**src/rtl/ifu_fetch.sv**
```systemverilog
// ifu_fetch: single-outstanding instruction fetch unit with PC ownership, valid/ready core handoff and sticky fault
module ifu_fetch #(
  parameter logic [31:0] RESET_PC = 32'h80000000,
  parameter int unsigned TIMEOUT = 255
) (
  input  logic        clk,
  input  logic        reset,
  output logic        imem_req_valid,
  output logic [31:0] imem_req_addr,
  input  logic        imem_req_ready,
  input  logic        imem_resp_valid,
  input  logic [31:0] imem_resp_data,
  output logic        inst_valid,
  output logic [31:0] inst,
  output logic [31:0] inst_pc,
  input  logic        inst_ready,
  input  logic        commit_valid,
  input  logic [31:0] next_pc,
  output logic [31:0] pc,
  output logic        fetch_fault,
  output logic [31:0] retired_cnt
);
  typedef enum logic [2:0] {REQ, WAIT, VALID, EXEC, FAULT} state_t;
  state_t state;
  logic [31:0] wd;
  assign imem_req_valid = state == REQ;
  assign imem_req_addr = pc;
  assign inst_valid = state == VALID;
  assign fetch_fault = state == FAULT;
  always_ff @(posedge clk)
    if (reset) begin
      state <= REQ;
      pc <= RESET_PC;
      inst <= '0;
      inst_pc <= '0;
      retired_cnt <= '0;
      wd <= '0;
    end else
      case (state)
        REQ: if (imem_req_ready) begin
          state <= WAIT;
          wd <= '0;
        end
        WAIT: if (imem_resp_valid) begin
          inst <= imem_resp_data;
          inst_pc <= pc;
          state <= VALID;
        end else begin
          wd <= wd + 32'd1;
          if (TIMEOUT != 0 && wd + 32'd1 == 32'(TIMEOUT)) state <= FAULT;
        end
        VALID: if (inst_ready) state <= EXEC;
        EXEC: if (commit_valid) begin
          pc <= next_pc;
          retired_cnt <= retired_cnt + 32'd1;
          state <= next_pc[1:0] == 2'b00 ? REQ : FAULT;
        end
        default: state <= FAULT;
      endcase
endmodule

```
**config.mk**
```make
export PLATFORM = asap7
export DESIGN_NAME = ifu_fetch
export DESIGN_NICKNAME = d
export VERILOG_FILES = /design/src/rtl/ifu_fetch.sv
export SDC_FILE = /design/constraint.sdc
export NUM_CORES = 1
export LEC_CHECK = 0
export ABC_AREA = 1
export BUFFER_PORTS_ARGS = -buffer_cell BUFx4_ASAP7_75t_R
export CAP_MARGIN = 5
export CORE_MARGIN = 0.5
export CORE_UTILIZATION = 42
export CORNER = WC
export CTS_CLUSTER_DIAMETER = 30
export DETAILED_ROUTE_END_ITERATION = 8
export PLACE_DENSITY = 0.74
export SYNTH_ARGS = -nofsm -noshare
export SYNTH_HDL_FRONTEND = slang
export SYNTH_SLANG_ARGS = --single-unit
```
**constraint.sdc**
```tcl
# times in ps, capacitances in fF
create_clock -name clk -period 1150 [get_ports clk]
set_clock_uncertainty 10 [all_clocks]
set_input_delay 172.5 -clock clk [delete_from_list [all_inputs] [get_ports clk]]
set_output_delay 172.5 -clock clk [all_outputs]
set_load 5 [all_outputs]
```
==> flow_summary.yaml, run 1 <==
cts:
  holdBufCountCts: 0
  cts_tree: "done"
  cts.sinks: 163
  clkLatencyLatePin_ps: 126
  cts-resized-gates: 0
  cts_root_buffer: "BUFx4"
  htree_levels: 4
  clockBufferDepth: 2
  clkTransAtPathRegs_ps: 28
  postCtsSetupBuffers: 0
  numCtsBuffers: 17
route:
  initialDrtViolationCount: 127
  wl_m2_um: 1000
  viasPerCell: 6.60
  post-route-drc-count: 0
  routed-wl-m3_um: 1210
  wire_per_inst_um: 1.90
  vias: 8929
  firstDrtPassIters: 4
  antenna_left: 0
  route.m4.wl_um: 241
  drt_wl_total_um: 2570
sta:
  rsz0062_at_grt: "false"
  setup_violations: 0
  maxSlewHeadroom_pct: 12.8
  worst_slack_ps: 486
  slew_viol_final: 0
  max_freq_mhz: 1510
  min_period_ps: 664
  holdWs_ps: 77.6
  fin_setup_tns_ps: 0
  post-route-period-util_pct: 57.7
  hold_violations: 0
  worst_slew_pin_slew_ps: 279
synth:
  synth-xor-area-share_pct: 1.19
  netlist_top_cells_count: "OA21x2 (209), INVx1 (188), DFFHQNx1 (163)"
  syn-num-nets: 1106
  ys_seq_area_share_pct: 38.7
  synth_top_area_share_pct: 38.7
  synthCells: 1036
  yosysUniqueCellTypes: 34
  synthTopCellsByArea: "DFFHQNx1 (39%), OA21x2 (17%), INVx1 (6.7%), NAND2x1 (5.7%), NOR2x1 (5.4%)"
  async_flop_share_pct: 0
  ys_seq_elements: 163
  ys_warn_count: 1
  ys.flop_type: "DFFHQNx1"
  synth.most_common_cell: "OA21x2"
  synth_top_area_cell: "DFFHQNx1"
  synthAdderAreaFrac_pct: 0
  synth_area_um2: 123
  synth_comb_area_leader: "compound AO/OA/AOI/OAI gates"
  synth-simple-area-share_pct: 23.5
  postSynthAreaPerCell_um2: 0.119
  synth_compound_area_share_pct: 24.8
setup_path:
  slowest_delay_ps: 116
  worst-path-buf-inv: 3
  crit_chain: "INVx1 > AND3x1 > AND2x2 > INVx1 > AND2x2 > INVx1 > NAND2x1 > NOR2x1 > XNOR2x2 > AND2x2"
  startpoint_type: "register"
  critical_path_required_ps: 1256
  worstSetupPathDepth: 10
  crit_type: "register to register"
  path_delay_family: "simple AND/OR/NAND/NOR gates"
  worst_setup_path_end_kind: "register"
  cp_max_fo: 19
  rr_worst_depth: 10
  worstReg2RegEnd: "wd[3]"
  cp_slowest_cell: "INVx1"
  startpoint: "state[0]"
  cp.arrival_ps: 770
  r2r_slack_ps: 486
  worstReg2RegStart: "state[0]"
status:
  status: "finished, final reports clean"
cells_and_area:
  nNetsFinal: 1284
  area_delta_synth_final_pct: 22.8
  final_layout_size_suffix_gt1_share_pct: 47.2
  final_cells: 1352
  n_antenna_cell: 0
  utilization_pct: 52.0
  fillers: 1500
min_path:
  worst_hold_path.endpoint: "retired_cnt[20]"
  hp-class: "register to register"
  hold_path_startpoint: "retired_cnt[20]"
  min_delay_path_depth: 1
floorplan:
  pin_count: 233
  core-area_um2: 290
  die_h_um: 18.1
  dieArea_um2: 328
  row_count: 63
  die_w_um: 18.1
  initial_utilization_pct: 42.4
global_route:
  grt_pass1_wl_um: 4090
  grt_overflow: 0
  grt_max_degree: 86
  grt_usage_pct: 9.70
  grt_pass1_vias: 8364
power:
  leakagePower_nw: 2370
  p_per_area_nw_per_um2: 2240
  ir_worst_vdd_v: 0.00108
place:
  place_ws_ps: 455
  port_buffers: 232
  place.gp.congestion: 0.604
  dpl.cell_count: 1321
  hpwl_um: 1950
job:
  drv_cap: 0
-- placed cells by master (no fill, tap or decap), types with 5 or more instances in the layout --
cell / Yosys / layout
NAND2x1: 80 / 80
BUFx4: 1 / 233
AO21x1: 15 / 15
AND2x2: 48 / 48
OR3x1: 7 / 7
OAI21x1: 23 / 23
XOR2x2: 5 / 5
BUFx10: 0 / 17
OAI22x1: 11 / 11
AND3x1: 38 / 38
INVx3: 1 / 5
INVx1: 188 / 185
NOR2x2: 10 / 10
NAND2x2: 12 / 12
DFFHQNx1: 163 / 163
NAND3x1: 9 / 9
AO32x1: 7 / 7
INVx2: 10 / 11
NOR2x1: 76 / 76
AOI21x1: 16 / 16
OA21x2: 209 / 209
NOR3x1: 6 / 6
-- worst register-to-register path, stage by stage (launching register included) --
cell and delay (ps):
DFFHQNx1 100, INVx1 33, AND3x1 50, AND2x2 76, INVx1 33, AND2x2 59, INVx1 117, NAND2x1 56
NOR2x1 34, XNOR2x2 59, AND2x2 29
-- sequential cells by signal, summed over array words and instances (netlist names) --
register	count
imem_req_addr	32
inst	32
inst_pc	32
retired_cnt	32
state	3
wd	32
-- cell families (layout without fill, tap and decap cells) --
family,after synthesis,after routing
XOR/XNOR,9,9
AO/OA/AOI/OAI,288,288
flip-flops,163,163
buffers and inverters,277,467
AND/OR/NAND/NOR,299,299
-- cell type report --
cell class,count,area [um^2],area share (%)
well taps,126,3.67,2.43
inverters,199,8.97,5.94
flip-flops and latches,163,47.5,31.5
clock inverters,12,2.33,1.54
clock buffers,19,3.69,2.44
multi-input cells,596,60.8,40.2
repair buffers,237,24.1,15.9
-- worst max path at each step --
stage / endpoint / slack (ps)
finish: wd[3] / 486
global route: wd[3] / 460
CTS: wd[3] / 487
detailed placement: wd[3] / 455
global placement: wd[3] / 463
floorplan: retired_cnt[19] / 601
-- metal layers --
metal  vias up  GRT usage, %  part of all wire (%)
M1        3591             -                     -
M2        4687          21.8                    39
M3         496          18.9                    47
M4         155          3.52                   9.4
M5           0          3.33                   4.5
M6           0             0                     0
M7           -             0                     0
-- stage by stage --
step                power (mW)  area, um^2
CTS                      0.340         151
global route             0.347         151
detailed placement       0.228         145
global placement         0.228         145
finish                   0.338         151
floorplan                0.207         123
-- report_power, final --
group / switching (mW) / internal, mW
registers: 0.00254 / 0.146
clock network: 0.0568 / 0.0582
logic: 0.0388 / 0.0340
total: 0.0981 / 0.238
Power figures use the tool's default switching activity.
==> run 2: changes to the inputs <==
- ABC_AREA: 1 -> 0
- clock period: 1150 -> 691 ps (I/O delays scaled with it)
==> run 2 against run 1 <==
Sequential share of layout area is 1.9 points higher; worst hold slack worse by 53 ps; power grew 59%.
==> flow_summary.yaml, run 2 <==
cts:
  clockBufferDepth: 2
  htree_levels: 4
  postCtsSetupBuffers: 0
  holdBufCountCts: 0
  clkTransAtPathRegs_ps: 30
  cts_root_buffer: "BUFx4"
  cts_tree: "done"
  numCtsBuffers: 17
  cts.sinks: 163
  cts-resized-gates: 0
  clkLatencyLatePin_ps: 127
global_route:
  grt_pass1_vias: 8028
  grt_pass1_wl_um: 3840
  grt_max_degree: 65
  grt_overflow: 0
  grt_usage_pct: 9.17
synth:
  yosysUniqueCellTypes: 30
  postSynthAreaPerCell_um2: 0.119
  netlist_top_cells_count: "BUFx2 (180), DFFHQNx1 (163), INVx1 (158)"
  ys_seq_area_share_pct: 39.8
  ys.flop_type: "DFFHQNx1"
  synth_top_area_cell: "DFFHQNx1"
  synth_area_um2: 119
  async_flop_share_pct: 0
  synthCells: 1005
  ys_seq_elements: 163
  syn-num-nets: 1075
  ys_warn_count: 1
  synthTopCellsByArea: "DFFHQNx1 (40%), BUFx2 (11%), OA211x2 (10%), INVx1 (5.8%), NAND2x1 (5.0%)"
  synth_top_area_share_pct: 39.8
  synth.most_common_cell: "BUFx2"
sta:
  hold_violations: 0
  worst_slew_pin_slew_ps: 213
  rsz0062_at_grt: "false"
  fin_setup_tns_ps: 0
  post-route-period-util_pct: 93.4
  setup_violations: 0
  slew_viol_final: 0
  holdWs_ps: 25.0
  maxSlewHeadroom_pct: 33.3
  min_period_ps: 645
  max_freq_mhz: 1550
route:
  viasPerCell: 6.81
  firstDrtPassIters: 4
  antenna_left: 0
  vias: 8412
  drt_wl_total_um: 2390
  initialDrtViolationCount: 180
  wire_per_inst_um: 1.93
  post-route-drc-count: 0
place:
  port_buffers: 232
  hpwl_um: 1720
  place.gp.congestion: 0.589
  placed_area_um2: 135
floorplan:
  core-area_um2: 281
  row_count: 62
  initial_utilization_pct: 42.5
  dieArea_um2: 319
  pin_count: 233
  die_w_um: 17.9
  die_h_um: 17.9
min_path:
  hold_path_startpoint: "next_pc[16]"
  min_delay_path_depth: 2
  worst_hold_path.endpoint: "imem_req_addr[16]"
  hp-class: "primary input to register"
cells_and_area:
  final_cell_mix: "BUFx4 (233), DFFHQNx1 (163), INVx1 (157)"
  layout_commonest_cell: "BUFx4"
  utilization_pct: 50.6
  area_delta_synth_final_pct: 19.1
  finalInstanceArea_um2: 142
  final_layout_size_suffix_gt1_share_pct: 46.5
  nNetsFinal: 1168
  n_antenna_cell: 0
  fillers: 1387
setup_path:
  worstReg2RegStart: "wd[6]"
  worstReg2RegEnd: "state[2]"
  r2r_slack_ps: 46
  cp_max_fo: 8
  cp.arrival_ps: 738
  critical_path_required_ps: 783
  worst_setup_path_end_kind: "register"
  startpoint_type: "register"
  rr_worst_depth: 8
  crit_type: "register to register"
power:
  p_per_area_nw_per_um2: 3780
  leakagePower_nw: 2260
  ir_worst_vdd_v: 0.00140
job:
  drv_cap: 0
status:
  status: "finished, final reports clean"
## run 2: routing by layer
layer  share of wire, %  up-vias  GRT usage [%]  wire (um)
M1                    -     3367              -          -
M2                   39     4377           20.6        940
M3                   47      517           17.7       1120
M4                  9.7      151           4.04        231
M5                  4.0        0           2.68         95
M6                    0        0              0          0
M7                    0        -              0          0
## run 2: per-stage QoR
stage	std cells	power (mW)	setup WS, ps
floorplan	1005	0.316	59.6
global placement	1203	0.337	56.6
detailed placement	1203	0.337	53.1
CTS	1235	0.541	48.9
global route	1235	0.551	26.7
finish	1235	0.538	45.8
## run 2: logic make-up after synthesis
group	synth area share, %
buffers and inverters	16.9
xor gates and xnor gates	2.68
AOI/OAI and AO/OA	19.6
and+or+nand+nor	21.0
DFF	39.8
## run 2: how the worst max path moves through the flow
stage,start,to,slack (ps),cells after the start
final,wd[6],state[2],46,8
after global routing,wd[6],state[2],27,8
after CTS,wd[6],state[2],49,8
after detailed placement,wd[6],state[2],53,8
after global placement,wd[6],state[2],57,8
after floorplan,retired_cnt[0],retired_cnt[17],60,9
## run 2: where the power goes
group          switching, mW  leakage [nW]  total, mW  internal, mW
registers            0.00341           420      0.239         0.235
logic                 0.0475          1730     0.0905        0.0412
clock network         0.0941           113      0.209         0.115
total                  0.145          2260      0.538         0.391
## run 2: area by class of cell
type                            instances  area, um^2  area share [%]
Timing Repair Buffer                  255        25.6            18.0
Tap cell                              124        3.62            2.54
Sequential cell                       163        47.5            33.4
Inverter                              159        7.01            4.93
Clock inverter                         11        2.43            1.71
Multi-Input combinational cell        502        51.8            36.4
Clock buffer                           21        4.43            3.11
## run 2: critical path, cell delays in order (launching register included)
cell,delay (ps)
DFFHQNx1,100
OR4x1,93
OR3x1,81
OR4x1,85
XNOR2x2,53
AND5x1,59
AND4x1,62
AO221x1,47
AND2x2,30
